<file path="src/rtl/coffee_order_scheduler_if.sv">
// coffee_order_scheduler_if: panel, brew-FSM and status signals of the order scheduler; STATS_EN adds the per-type completion counters
interface coffee_order_scheduler_if #(
    parameter int N_REQ  = 2,
    parameter int QDEPTH = 4
);
    logic [N_REQ-1:0]         req_valid;
    logic [2*N_REQ-1:0]       req_sel;
    logic [N_REQ-1:0]         req_ready;
    logic                     brew_start;
    logic [1:0]               brew_sel;
    logic                     brew_rst;
    logic [2:0]               brew_state;
    logic                     brew_done;
    logic                     cmp_valid;
    logic [$clog2(N_REQ)-1:0] cmp_id;
    logic [1:0]               cmp_sel;
    logic                     illegal;
    logic                     timeout_err;
    logic [$clog2(QDEPTH):0]  q_count;
    logic                     busy;
`ifdef STATS_EN
    logic [15:0]              cnt_e;
    logic [15:0]              cnt_l;
    logic [15:0]              cnt_c;
`endif

    modport slave (
        input  req_valid, req_sel, brew_state, brew_done,
        output req_ready, brew_start, brew_sel, brew_rst, cmp_valid, cmp_id, cmp_sel,
               illegal, timeout_err, q_count, busy
`ifdef STATS_EN
      , output cnt_e, cnt_l, cnt_c
`endif
    );

    modport master (
        output req_valid, req_sel, brew_state, brew_done,
        input  req_ready, brew_start, brew_sel, brew_rst, cmp_valid, cmp_id, cmp_sel,
               illegal, timeout_err, q_count, busy
`ifdef STATS_EN
      , input  cnt_e, cnt_l, cnt_c
`endif
    );
endinterface

</file>
<file path="src/rtl/coffee_order_scheduler.sv">
// coffee_order_scheduler: round-robin order intake, order FIFO, one-at-a-time brew launch with timeout abort; STATS_EN adds completion counters
module coffee_order_scheduler #(
    parameter int          N_REQ       = 2,
    parameter int          QDEPTH      = 4,
    parameter logic [31:0] TIMEOUT_CYC = 32'd500_000_000
) (
    input  logic                   clk,
    input  logic                   reset_n,
    coffee_order_scheduler_if.slave bus
);
    localparam int IW = $clog2(N_REQ);
    localparam int QW = $clog2(QDEPTH);
    localparam int CW = QW + 1;

    typedef enum logic [1:0] {S_IDLE, S_START, S_WAIT, S_DRAIN} state_t;

    state_t          state_q, state_d;
    logic [IW+1:0]   mem_q [QDEPTH];
    logic [QW-1:0]   wr_q, rd_q;
    logic [CW-1:0]   cnt_q, cnt_d;
    logic [IW-1:0]   rr_q, cand, gnt_idx;
    logic [IW-1:0]   cur_id_q, cur_id_d, cmp_id_q, cmp_id_d;
    logic [1:0]      gnt_sel, cur_sel_q, cur_sel_d, cmp_sel_q, cmp_sel_d;
    logic [31:0]     tmr_q, tmr_d;
    logic            gnt_found, grant, push, pop;
    logic            start_q, start_d, brst_q, brst_d, cmp_v_q, cmp_v_d, ill_q, terr_q, terr_d;

    // first valid panel searching upward from the one after the last grant
    always_comb begin
        gnt_found = 1'b0;
        gnt_idx   = '0;
        cand      = '0;
        for (int k = 1; k <= N_REQ; k++) begin
            cand = IW'((int'(rr_q) + k) % N_REQ);
            if (!gnt_found && bus.req_valid[cand]) begin
                gnt_found = 1'b1;
                gnt_idx   = cand;
            end
        end
    end

    assign grant         = gnt_found && (cnt_q != CW'(QDEPTH));
    assign gnt_sel       = bus.req_sel[{gnt_idx, 1'b0} +: 2];
    assign push          = grant && (gnt_sel != 2'b11);
    assign cnt_d         = cnt_q + CW'(push) - CW'(pop);
    assign bus.req_ready = grant ? (N_REQ'(1) << gnt_idx) : '0;

    // FIFO storage; entries carry no reset since occupancy is tracked by cnt_q
    always_ff @(posedge clk) begin
        if (push) mem_q[wr_q] <= {gnt_idx, gnt_sel};
    end

    // arbiter pointer, FIFO pointers/occupancy and the illegal-order pulse
    always_ff @(posedge clk or negedge reset_n) begin
        if (!reset_n) begin
            rr_q  <= '0;
            wr_q  <= '0;
            rd_q  <= '0;
            cnt_q <= '0;
            ill_q <= 1'b0;
        end else begin
            if (grant) rr_q <= gnt_idx;
            if (push) wr_q <= wr_q + QW'(1);
            if (pop) rd_q <= rd_q + QW'(1);
            cnt_q <= cnt_d;
            ill_q <= grant && (gnt_sel == 2'b11);
        end
    end

    // scheduler state and its registered outputs
    always_ff @(posedge clk or negedge reset_n) begin
        if (!reset_n) begin
            state_q   <= S_IDLE;
            tmr_q     <= '0;
            start_q   <= 1'b0;
            brst_q    <= 1'b0;
            cmp_v_q   <= 1'b0;
            cmp_id_q  <= '0;
            cmp_sel_q <= '0;
            cur_id_q  <= '0;
            cur_sel_q <= '0;
            terr_q    <= 1'b0;
        end else begin
            state_q   <= state_d;
            tmr_q     <= tmr_d;
            start_q   <= start_d;
            brst_q    <= brst_d;
            cmp_v_q   <= cmp_v_d;
            cmp_id_q  <= cmp_id_d;
            cmp_sel_q <= cmp_sel_d;
            cur_id_q  <= cur_id_d;
            cur_sel_q <= cur_sel_d;
            terr_q    <= terr_d;
        end
    end

    // launch when the brew FSM is idle, wait for done or timeout, then wait for it to return to IDLE
    always_comb begin
        state_d   = state_q;
        pop       = 1'b0;
        tmr_d     = tmr_q;
        start_d   = 1'b0;
        brst_d    = 1'b0;
        cmp_v_d   = 1'b0;
        cmp_id_d  = cmp_id_q;
        cmp_sel_d = cmp_sel_q;
        cur_id_d  = cur_id_q;
        cur_sel_d = cur_sel_q;
        terr_d    = terr_q;
        case (state_q)
            S_IDLE: if (cnt_q != '0 && bus.brew_state == 3'd0) begin
                pop                  = 1'b1;
                {cur_id_d, cur_sel_d} = mem_q[rd_q];
                start_d              = 1'b1;
                state_d              = S_START;
            end
            S_START: begin
                tmr_d   = '0;
                state_d = S_WAIT;
            end
            S_WAIT: begin
                tmr_d = (&tmr_q) ? tmr_q : tmr_q + 32'd1;
                if (bus.brew_done) begin
                    cmp_v_d   = 1'b1;
                    cmp_id_d  = cur_id_q;
                    cmp_sel_d = cur_sel_q;
                    state_d   = S_DRAIN;
                end else if (tmr_q == TIMEOUT_CYC - 32'd1) begin
                    brst_d  = 1'b1;
                    terr_d  = 1'b1;
                    state_d = S_DRAIN;
                end
            end
            default: if (!bus.brew_done && bus.brew_state == 3'd0) state_d = S_IDLE;
        endcase
    end

    assign bus.brew_start  = start_q;
    assign bus.brew_sel    = cur_sel_q;
    assign bus.brew_rst    = brst_q;
    assign bus.cmp_valid   = cmp_v_q;
    assign bus.cmp_id      = cmp_id_q;
    assign bus.cmp_sel     = cmp_sel_q;
    assign bus.illegal     = ill_q;
    assign bus.timeout_err = terr_q;
    assign bus.q_count     = cnt_q;
    assign bus.busy        = state_q != S_IDLE;

`ifdef STATS_EN
    logic [15:0] cnt_e_q, cnt_l_q, cnt_c_q;

    // per-type completion counters, wrapping at 16 bits
    always_ff @(posedge clk or negedge reset_n) begin
        if (!reset_n) begin
            cnt_e_q <= '0;
            cnt_l_q <= '0;
            cnt_c_q <= '0;
        end else if (cmp_v_q) begin
            cnt_e_q <= cnt_e_q + 16'(cmp_sel_q == 2'b00);
            cnt_l_q <= cnt_l_q + 16'(cmp_sel_q == 2'b01);
            cnt_c_q <= cnt_c_q + 16'(cmp_sel_q == 2'b10);
        end
    end

    assign bus.cnt_e = cnt_e_q;
    assign bus.cnt_l = cnt_l_q;
    assign bus.cnt_c = cnt_c_q;
`endif
endmodule
</file>
<file path="src/flat_wrapper.sv">
// flat-port wrapper written by rule: the top's interface ports become plain ports
module coffee_order_scheduler_flat 
#(
    parameter int          N_REQ       = 2,
    parameter int          QDEPTH      = 4,
    parameter logic [31:0] TIMEOUT_CYC = 32'd500_000_000
)
  (clk, reset_n, bus_req_valid, bus_req_sel, bus_brew_state, bus_brew_done, bus_req_ready, bus_brew_start, bus_brew_sel, bus_brew_rst, bus_cmp_valid, bus_cmp_id, bus_cmp_sel, bus_illegal, bus_timeout_err, bus_q_count, bus_busy);
  coffee_order_scheduler_if #(.N_REQ(N_REQ), .QDEPTH(QDEPTH)) bus_i ();
  input  logic clk;
  input  logic reset_n;
  input wire logic [$bits(bus_i.req_valid)-1:0] bus_req_valid;
  input wire logic [$bits(bus_i.req_sel)-1:0] bus_req_sel;
  input wire logic [$bits(bus_i.brew_state)-1:0] bus_brew_state;
  input wire logic [$bits(bus_i.brew_done)-1:0] bus_brew_done;
  output wire logic [$bits(bus_i.req_ready)-1:0] bus_req_ready;
  output wire logic [$bits(bus_i.brew_start)-1:0] bus_brew_start;
  output wire logic [$bits(bus_i.brew_sel)-1:0] bus_brew_sel;
  output wire logic [$bits(bus_i.brew_rst)-1:0] bus_brew_rst;
  output wire logic [$bits(bus_i.cmp_valid)-1:0] bus_cmp_valid;
  output wire logic [$bits(bus_i.cmp_id)-1:0] bus_cmp_id;
  output wire logic [$bits(bus_i.cmp_sel)-1:0] bus_cmp_sel;
  output wire logic [$bits(bus_i.illegal)-1:0] bus_illegal;
  output wire logic [$bits(bus_i.timeout_err)-1:0] bus_timeout_err;
  output wire logic [$bits(bus_i.q_count)-1:0] bus_q_count;
  output wire logic [$bits(bus_i.busy)-1:0] bus_busy;
  assign bus_i.req_valid = bus_req_valid;
  assign bus_i.req_sel = bus_req_sel;
  assign bus_i.brew_state = bus_brew_state;
  assign bus_i.brew_done = bus_brew_done;
  assign bus_req_ready = bus_i.req_ready;
  assign bus_brew_start = bus_i.brew_start;
  assign bus_brew_sel = bus_i.brew_sel;
  assign bus_brew_rst = bus_i.brew_rst;
  assign bus_cmp_valid = bus_i.cmp_valid;
  assign bus_cmp_id = bus_i.cmp_id;
  assign bus_cmp_sel = bus_i.cmp_sel;
  assign bus_illegal = bus_i.illegal;
  assign bus_timeout_err = bus_i.timeout_err;
  assign bus_q_count = bus_i.q_count;
  assign bus_busy = bus_i.busy;
  coffee_order_scheduler #(.N_REQ(N_REQ), .QDEPTH(QDEPTH), .TIMEOUT_CYC(TIMEOUT_CYC)) u_core (.clk(clk), .reset_n(reset_n), .bus(bus_i));
endmodule
</file>
<file path="config.mk">
export PLATFORM = ihp-sg13g2
export DESIGN_NAME = coffee_order_scheduler_flat
export DESIGN_NICKNAME = d
export VERILOG_FILES = /design/src/rtl/coffee_order_scheduler_if.sv /design/src/rtl/coffee_order_scheduler.sv /design/src/flat_wrapper.sv
export SDC_FILE = /design/constraint.sdc
export NUM_CORES = 1
export LEC_CHECK = 0
export ABC_AREA = 1
export BUFFER_PORTS_ARGS = -buffer_cell sg13g2_buf_4
export CORE_ASPECT_RATIO = 1.4
export CORE_MARGIN = 17
export CORE_UTILIZATION = 55
export DETAILED_ROUTE_END_ITERATION = 8
export HOLD_SLACK_MARGIN = 0.08
export PLACE_DENSITY_LB_ADDON = 0.08
export SYNTH_ARGS = -nofsm -noshare
export SYNTH_HDL_FRONTEND = slang
export SYNTH_SLANG_ARGS = --single-unit
</file>
<file path="constraint.sdc">
create_clock -name clk -period 4.3 [get_ports clk]
set_input_delay 0.43 -clock clk [delete_from_list [all_inputs] [get_ports clk]]
set_output_delay 0.43 -clock clk [all_outputs]
set_load 0.02 [all_outputs]
</file>
==> results of run 1 <==
registers in the layout, summed over array words and instances (netlist names):
register	count
u_core.bus.q_count	3
u_core.bus.brew_start	1
u_core.tmr_q	32
u_core.rd_q	2
u_core.bus.cmp_id	1
u_core.rr_q	1
u_core.wr_q	2
u_core.mem_q	12
u_core.cur_id_q	1
u_core.bus.cmp_sel	2
u_core.state_q	2
u_core.bus.timeout_err	1
u_core.bus.cmp_valid	1
u_core.bus.illegal	1
u_core.bus.brew_sel	2
u_core.bus.brew_rst	1
placed cells by master, fill, tap and decap left out, types with 2 or more instances in the layout:
| cell | Yosys | routed |
|---|---|---|
| nand4_1 | 38 | 38 |
| nor2_1 | 33 | 33 |
| buf_1 | 4 | 26 |
| nand2_2 | 2 | 2 |
| tiehi | 1 | 12 |
| buf_4 | 3 | 28 |
| nor3_2 | 4 | 4 |
| nand3_1 | 26 | 26 |
| a21oi_1 | 20 | 20 |
| inv_1 | 53 | 68 |
| mux2_1 | 8 | 8 |
| buf_8 | 3 | 16 |
| xor2_1 | 2 | 2 |
| o21ai_1 | 23 | 23 |
| dfrbpq_1 | 65 | 65 |
| nor4_1 | 3 | 3 |
| nor2b_1 | 4 | 4 |
| nand2b_1 | 14 | 14 |
| xnor2_1 | 9 | 9 |
| nand2_1 | 74 | 74 |
| nor3_1 | 5 | 5 |
how the worst min path moves through the flow:
stage	from	endpoint	slack [ns]
after floorplan	u_core.rd_q[1]	u_core.rd_q[1]	0.26
after global routing	bus_brew_done	u_core.bus.brew_rst	0.22
after CTS	bus_brew_done	u_core.bus.brew_rst	0.25
after global placement	u_core.rd_q[1]	u_core.rd_q[1]	0.27
final	bus_brew_done	u_core.bus.brew_rst	0.26
after detailed placement	u_core.rd_q[1]	u_core.rd_q[1]	0.28
power breakdown:
group	switching (W)	internal [W]
combinational	0.000302	0.000188
sequential	0.0000590	0.00102
clock	0.000177	0.000290
total	0.000538	0.00149
metrics by stage:
stage / cell area, µm² / worst slack (ns) / hold WS (ns)
after floorplan: 6230 / 2.05 / 0.260
after global routing: 7110 / 0.984 / 0.218
after CTS: 7110 / 1.43 / 0.249
after global placement: 6640 / 1.62 / 0.271
final: 7110 / 1.38 / 0.261
after detailed placement: 6640 / 1.50 / 0.277
kinds of logic after synthesis:
kind of cell / count (synthesis)
AND/OR/NAND/NOR: 205
buffers and inverters: 66
flip-flops: 65
AO/OA/AOI/OAI: 45
XOR/XNOR: 11
multiplexers: 8
other: 1
cell type report:
class	instances	share of cell area
Clock buffer	17	0.0551
Clock inverter	15	0.0115
Inverter	53	0.0406
Multi-Input combinational cell	269	0.351
Sequential cell	65	0.448
Tie cell	12	0.0123
Timing Repair Buffer	53	0.0817
per-layer routing:
metal / track usage / vias to the layer above / part of all wire
Metal3: 0.0998 / 72 / 0.36
Metal1: - / 1527 / -
Metal5: 0 / - / 0
Metal4: 0.000950 / 0 / 0.038
Metal2: 0.229 / 1316 / 0.61
==> results.yml, run 1 <==
die:
  std_cell_rows: 32
  core_um2: 10700
  io_pins: 28
  start_util: 0.572
  nWellTaps: 0
  die_h_um: 159
  die_w_um: 123
  die_area_um2: 19600
worst_setup_path:
  cp_slowest_stage_delay_ns: 0.32
  setup.worst_path.class: "register to register"
  endpoint: "u_core.tmr_q[21]"
  cp.depth: 14
  cp-end-kind: "register"
  critPathArrivalTime_ns: 3.13
  worstReg2RegStart: "u_core.tmr_q[1]"
  ff2ff_path_depth: 14
  cp.required_ns: 4.51
  crit_start: "u_core.tmr_q[1]"
  reg2reg_to: "u_core.tmr_q[21]"
  worstSetupStartpointType: "register"
  path_cells: "nand3_1 > nor3_2 > nand4_1 > nor3_2 > nand4_1 > nor3_2 > nand4_1 > nor3_2 > nand4_1 > nand2_2 > buf_1 > buf_1 > nand4_1 > nand2_1"
  slowest_stage: "nand4_1"
  worst-r2r-setup-slack_ns: 1.38
  cp_common_cell: "nand4_1"
  path_buf_inv: 2
  path_max_fanout: 7
  critPathTopFamily: "simple AND/OR/NAND/NOR gates"
timing:
  drv_fanout: 1
  fmax_mhz: 343
  rsz0062_at_grt: "false"
  maxSlewHeadroom: 0.819
  hold_viol: 0
  final-max-slew-violation-count: 0
  fin_crit_sh: 0.679
  skew_ns: 0.00458
  setup_viol: 0
  tns_ns: 0
  tightest_slew_ns: 0.453
  fin_crit_ns: 2.92
global_routing:
  gr-total-overflow: 0
  antenna_found_initial: 0
  grt_pass1_vias: 2855
  grt_usage: 0.0780
  grt_pass1_wl_um: 17300
  grt_max_degree: 17
logic_synthesis:
  syn_inst: 401
  synth-seq-area-share: 0.518
  syn_area_um2: 6150
  yosysTopAreaCellShare: 0.518
  synth.area.top_cells: "dfrbpq_1, nand2_1, nand4_1"
  yosysTopAreaCell: "dfrbpq_1"
  synth_compound_area_frac: 0.0673
  yosysMostFrequentCell: "nand2_1"
  synth_cell_types: 26
  synthSimpleGateAreaFrac: 0.289
  ys_seq_elements: 65
  synthFlopType: "dfrbpq_1"
  syn_avg_cell_area_um2: 15.3
  synthMuxAreaShare: 0.0236
  yosysWarningCount: 1
  synth_comb_area_leader: "simple AND/OR/NAND/NOR gates"
  synth_xor_area_frac: 0.0260
  yosys-top-cells-count: "nand2_1, dfrbpq_1, inv_1"
min_path:
  worstHoldPathType: "input port to register"
  holdPathStages: 2
detailed_routing:
  num_vias: 2915
  wirelength_um: 10200
  firstDrtPassIters: 4
  antenna_left: 0
  metal2_length_um: 6150
  drt-initial-drc-count: 256
  remaining_drc_errors: 0
  routedWlPerCell_um: 21.0
  route.metal4.wl_um: 385
  vias_per_cell: 6.02
  wl_metal3_um: 3620
cells_and_area:
  instances_no_fill: 484
  layout-drive-gt1-share: 0.103
  diodes: 0
  seqCellArea_um2: 3180
  nets: 483
  fin_util: 0.662
  nFillCells: 544
  multi_input_area_um2: 2490
  areaGrowthSynthToFinish_pct: 15.7
cts:
  clock_latency_ns: 0.33
  cts_setup_buffers: 0
  cts_resized: 0
  cts_root_buf: "buf_4"
  htree_levels: 4
  ctsHoldBuffers: 0
  cts_buffers: 17
  clk_pin_slew_worst_paths_ns: 0.03
  tritoncts: "built"
  cts.path.max_buffers: 2
  cts_sinks: 65
power_and_ir_drop:
  total_leakage_power_nw: 266
  powerDensity_nw_per_um2: 286
  vdd_drop_max_uv: 2590
  p_total_w: 0.00203
place:
  dp_cells: 452
  place.detailed.hpwl_um: 7810
  portBuffers: 27
  gp_congestion: 0.504
run_status:
  status: "complete, but fails checks"
  violations: "max-fanout violations"
job:
  max_cap_viol_count: 0
(Power assumes the default switching activity.)
==> run 2: changes to the inputs <==
- clock period: 4.3 -> 2.8 ns (I/O delays scaled with it)
==> run 2 against run 1 <==
  * The flow still finishes with violations (max-fanout violations)
  * Count of clock-buffer cells in the layout stayed put
  * First-iteration DRC count fell by 36%
  * Sequential share of layout area down 0.23 points
  * Highest routed layer unchanged
  * Cell area grew 0.51%
  * Core utilization up 0.34 points
  * Cell count grew 0.83%
  * Clock skew up 0.0068 ns
  * Largest power group unchanged
  * Setup slack worse by 1.0 ns
  * Total power is 53% higher
  * Via count down 3.1%
  * Hold slack got worse by 0.15 ns
==> results.yml, run 2 (same netlist as run 1, synthesis figures left out) <==
die:
  std_cell_rows: 32
  core_um2: 10700
  die_area_um2: 19600
  die_h_um: 159
  io_pins: 28
  nWellTaps: 0
  start_util: 0.572
  die_w_um: 123
worst_setup_path:
  critPathTopFamily: "simple AND/OR/NAND/NOR gates"
  cp-end-kind: "register"
  path_buf_inv: 3
  cp.required_ns: 3.01
  path_max_fanout: 8
  setup.worst_path.class: "register to register"
  critPathArrivalTime_ns: 2.66
  slowest_stage: "nand4_1"
  cp_slowest_stage_delay_ns: 0.21
  path_cells: "nand3_1 > nor3_2 > nand4_1 > nor3_2 > nand4_1 > buf_4 > nor3_2 > nand4_1 > nor3_2 > nand4_1 > buf_1 > nand2_2 > buf_1 > nand4_1 > nand2_1"
  cp_common_cell: "nand4_1"
  worstSetupStartpointType: "register"
global_routing:
  antenna_found_initial: 0
  grt_max_degree: 17
  grt_pass1_vias: 2883
  gr-total-overflow: 0
  grt_pass1_wl_um: 17100
  grt_usage: 0.0765
cts:
  cts_root_buf: "buf_4"
  ctsHoldBuffers: 0
  cts_setup_buffers: 0
  cts.path.max_buffers: 2
  clock_latency_ns: 0.33
  cts_sinks: 65
  cts_buffers: 17
  clk_pin_slew_worst_paths_ns: 0.03
  htree_levels: 4
  cts_resized: 0
  tritoncts: "built"
detailed_routing:
  vias_per_cell: 5.79
  drt-initial-drc-count: 163
  remaining_drc_errors: 0
  wirelength_um: 9990
  antenna_left: 0
  num_vias: 2824
  firstDrtPassIters: 4
  routedWlPerCell_um: 20.5
power_and_ir_drop:
  sequentialPowerShare: 0.531
  p_int_w: 0.00230
  powerDensity_nw_per_um2: 435
  switching_share: 0.261
  combPwrFrac: 0.240
  vdd_drop_max_uv: 5170
  switching_power_w: 0.000812
  total_leakage_power_nw: 258
  power.share.clock: 0.229
timing:
  drv_fanout: 1
  fin_crit_ns: 2.45
  maxSlewHeadroom: 0.835
  rsz0062_at_grt: "false"
  tns_ns: 0
  tightest_slew_ns: 0.415
  final-max-slew-violation-count: 0
  setup_viol: 0
  fmax_mhz: 408
  hold_viol: 0
  fin_hold_ws_ns: 0.114
  skew_ns: 0.0114
  fin_crit_sh: 0.876
place:
  place.detailed.hpwl_um: 7740
  portBuffers: 27
  gp_congestion: 0.504
run_status:
  status: "complete, but fails checks"
  violations: "max-fanout violations"
cells_and_area:
  areaGrowthSynthToFinish_pct: 16.3
  diodes: 0
  final_cell_mix: "nand2_1, inv_1, dfrbpq_1, nand4_1, nor2_1"
  largest_register_ffs: 32
  layout-drive-gt1-share: 0.105
  final_common_cell: "nand2_1"
  regMostFlops: "u_core.tmr_q"
  nets: 487
job:
  max_cap_viol_count: 0
min_path:
  worstHoldPathType: "input port to register"
-- run 2: changes by cell type in the layout (fill, tap and decap cells not counted) --
cell	change
buf_1	+3
buf_4	+1
-- run 2: worst paths after layout --
| path | start | end | slack [ns] | cells after the start |
|---|---|---|---|---|
| max in group asynchronous | reset_n | u_core.tmr_q[9] | 1.87 | 4 |
| min | bus_brew_done | u_core.bus.brew_rst | 0.11 | 2 |
| min in group asynchronous | reset_n | u_core.bus.brew_sel[1] | 0.14 | 1 |
| max reg2reg | u_core.tmr_q[1] | u_core.tmr_q[20] | 0.35 | 15 |
| min reg2reg | u_core.tmr_q[3] | u_core.tmr_q[3] | 0.30 | 2 |
| max | u_core.tmr_q[1] | u_core.tmr_q[20] | 0.35 | 15 |
-- run 2: per-stage QoR --
stage          instance area [µm²]   util  setup WS [ns]  power (W)  cells
2_1_floorplan                 6230      -          0.551    0.00219    412
3_3_place_gp                  6660  0.620          0.430    0.00240    455
3_5_place_dp                  6660  0.620          0.328    0.00242    455
4_1_cts                       7130  0.664          0.280    0.00313    487
5_1_grt                       7150  0.665        0.00729    0.00327    488
6_report                      7150  0.665          0.348    0.00311    488
-- run 2: layout make-up --
type                            instances  area (µm²)
Sequential cell                        65        3180
Clock buffer                           17         392
Inverter                               53         288
Timing Repair Buffer                   57         617
Tie cell                               12        87.1
Fill cell                             557        3600
Multi-Input combinational cell        269        2490
Clock inverter                         15        81.6
-- run 2: metal layers --
layer / track usage / vias up / wire, µm
Metal2: 0.219 / 1226 / 5970
Metal5: 0 / - / 0
Metal4: 0.00333 / 0 / 475
Metal1: - / 1536 / -
Metal3: 0.0999 / 62 / 3550
-- run 2: worst reg2reg max path, stage by stage, from the launching register on --
cell and delay [ns]:
dfrbpq_1 0.20, nand3_1 0.17, nor3_2 0.17, nand4_1 0.17, nor3_2 0.16, nand4_1 0.18
buf_4 0.12, nor3_2 0.08, nand4_1 0.21, nor3_2 0.17, nand4_1 0.11, buf_1 0.14
nand2_2 0.08, buf_1 0.18, nand4_1 0.14, nand2_1 0.05
-- run 2: power by group through the flow --
| stage | clock [W] | combinational, W | sequential (W) |
|---|---|---|---|
| floorplan | 0 | 0.000519 | 0.00167 |
| global placement | 0 | 0.000738 | 0.00166 |
| detailed placement | 0 | 0.000756 | 0.00166 |
| CTS | 0.000723 | 0.000758 | 0.00165 |
| global route | 0.000759 | 0.000844 | 0.00167 |
| finish | 0.000712 | 0.000747 | 0.00165 |
==> run 3: changes to the inputs <==
- CORE_MARGIN: 17 -> 22
==> run 3 against run 2 <==
  * The flow still finishes with violations (max-fanout violations)
  * Via count rose by 3.6%
  * Core utilization stayed put
  * Wire length rose by 3.2%
  * Hold slack worse by 0.0036 ns
  * Clock skew decreased by 0.0074 ns
  * Non-clock buffer count increased by 1
  * Register-to-register slack lost 0.03 ns
  * Sequential share of layout area stayed put
  * Cell area stayed put
==> results.yml, run 3 (same netlist as run 1, synthesis figures left out) <==
timing:
  fin_hold_ws_ns: 0.110
  tns_ns: 0
  drv_fanout: 1
  fmax_mhz: 403
  maxSlewHeadroom: 0.829
  final-max-slew-violation-count: 0
  rsz0062_at_grt: "false"
  tightest_slew_ns: 0.428
  setup_viol: 0
  hold_viol: 0
  skew_ns: 0.00397
  fin_crit_ns: 2.48
  timing.final.ws_setup_ns: 0.317
  fin_crit_sh: 0.887
cells_and_area:
  instances_no_fill: 489
  layout-drive-gt1-share: 0.102
  final_cell_mix: "nand2_1, inv_1, dfrbpq_1, nand4_1, nor2_1"
  regMostFlops: "u_core.tmr_q"
  fin_area_um2: 7150
  largest_register_ffs: 32
  diodes: 0
  nets: 488
  final_common_cell: "nand2_1"
  areaGrowthSynthToFinish_pct: 16.3
place:
  pre_cts_slack_ns: 0.338
  dpl_cell_area_um2: 6660
  portBuffers: 27
  gp_congestion: 0.515
  dp_cells: 455
  place.detailed.hpwl_um: 7900
power_and_ir_drop:
  combPwrFrac: 0.240
  power.share.clock: 0.230
  switching_share: 0.265
  total_leakage_power_nw: 264
  powerDensity_nw_per_um2: 437
  vdd_drop_max_uv: 4550
  p_int_w: 0.00230
  sequentialPowerShare: 0.530
  switching_power_w: 0.000827
global_routing:
  grt_max_degree: 17
  antenna_found_initial: 0
  gr-total-overflow: 0
  grt_pass1_wl_um: 17000
  grt_pass1_vias: 2835
  grt_usage: 0.0671
worst_setup_path:
  cp-end-kind: "register"
  path_max_fanout: 8
  critPathArrivalTime_ns: 2.70
  setup.worst_path.class: "register to register"
  worstSetupStartpointType: "register"
  cp.required_ns: 3.02
die:
  start_util: 0.572
  core_um2: 10700
  die_w_um: 133
  std_cell_rows: 32
  nWellTaps: 0
  io_pins: 28
  die_area_um2: 22500
  die_h_um: 169
cts:
  clk_pin_slew_worst_paths_ns: 0.03
  cts_root_buf: "buf_4"
  cts_buffers: 17
  clock_latency_ns: 0.33
  cts_resized: 0
  cts_sinks: 65
  cts.path.max_buffers: 2
  tritoncts: "built"
  htree_levels: 4
detailed_routing:
  drt-initial-drc-count: 147
  antenna_left: 0
  num_vias: 2925
  wirelength_um: 10300
  remaining_drc_errors: 0
  vias_per_cell: 5.98
  routedWlPerCell_um: 21.1
  firstDrtPassIters: 4
job:
  max_cap_viol_count: 0
run_status:
  status: "complete, but fails checks"
  violations: "max-fanout violations"
min_path:
  worstHoldPathType: "input port to register"
[run 3: cell type report]
class / instances / area (µm²)
flip-flops and latches: 65 / 3180
fillers: 533 / 3600
clock inverters: 15 / 81.6
inverters: 53 / 288
tie cells: 12 / 87.1
multi-input cells: 269 / 2490
clock buffers: 17 / 392
repair buffers: 58 / 617
[run 3: per-stage QoR]
stage	power (W)	utilization
2_1_floorplan	0.00219	-
3_3_place_gp	0.00239	0.620
3_5_place_dp	0.00242	0.620
4_1_cts	0.00314	0.664
5_1_grt	0.00328	0.665
6_report	0.00312	0.665
[run 3: layer usage]
layer	routed length, µm	vias to the layer above	track usage
Metal4	393	0	0.00144
Metal1	-	1539	-
Metal3	3800	77	0.0859
Metal5	0	-	0
Metal2	6120	1309	0.195
[run 3: timing repair]
| item | in CTS | in global routing |
|---|---|---|
| hold endpoints to repair | 0 | 0 |
| hold buffers | 0 | 0 |
| endpoints found under the setup margin | 0 | 5 |
| setup buffers | 0 | 2 |
[run 3: worst max-delay path, cell delays in order (launching register included)]
cell and delay, ns:
dfrbpq_1 0.21, nand3_1 0.19, nor3_2 0.16, nand4_1 0.17
nor3_2 0.15, nand4_1 0.26, nor3_2 0.14, nand4_1 0.24
nor3_2 0.17, nand4_1 0.17, nand2_2 0.12, buf_1 0.19
nand4_1 0.13, nand2_1 0.05
[run 3: power by group through the flow]
stage | logic, W | registers [W] | clock network [W]
6_report | 0.000750 | 0.00165 | 0.000719
5_1_grt | 0.000830 | 0.00167 | 0.000774
4_1_cts | 0.000752 | 0.00166 | 0.000732
3_5_place_dp | 0.000748 | 0.00167 | 0
3_3_place_gp | 0.000728 | 0.00166 | 0
2_1_floorplan | 0.000519 | 0.00167 | 0
[run 3: worst paths after layout]
check / start / end / slack, ns / depth (start not counted)
setup reg to reg: u_core.tmr_q[1] / u_core.tmr_q[6] / 0.32 / 13
hold reg to reg: u_core.rd_q[1] / u_core.rd_q[1] / 0.29 / 1
max in group asynchronous: reset_n / u_core.tmr_q[4] / 1.89 / 4
setup / recovery: u_core.tmr_q[1] / u_core.tmr_q[6] / 0.32 / 13
hold / removal: bus_brew_done / u_core.bus.brew_rst / 0.11 / 2
min in group asynchronous: reset_n / u_core.bus.brew_sel[1] / 0.14 / 1
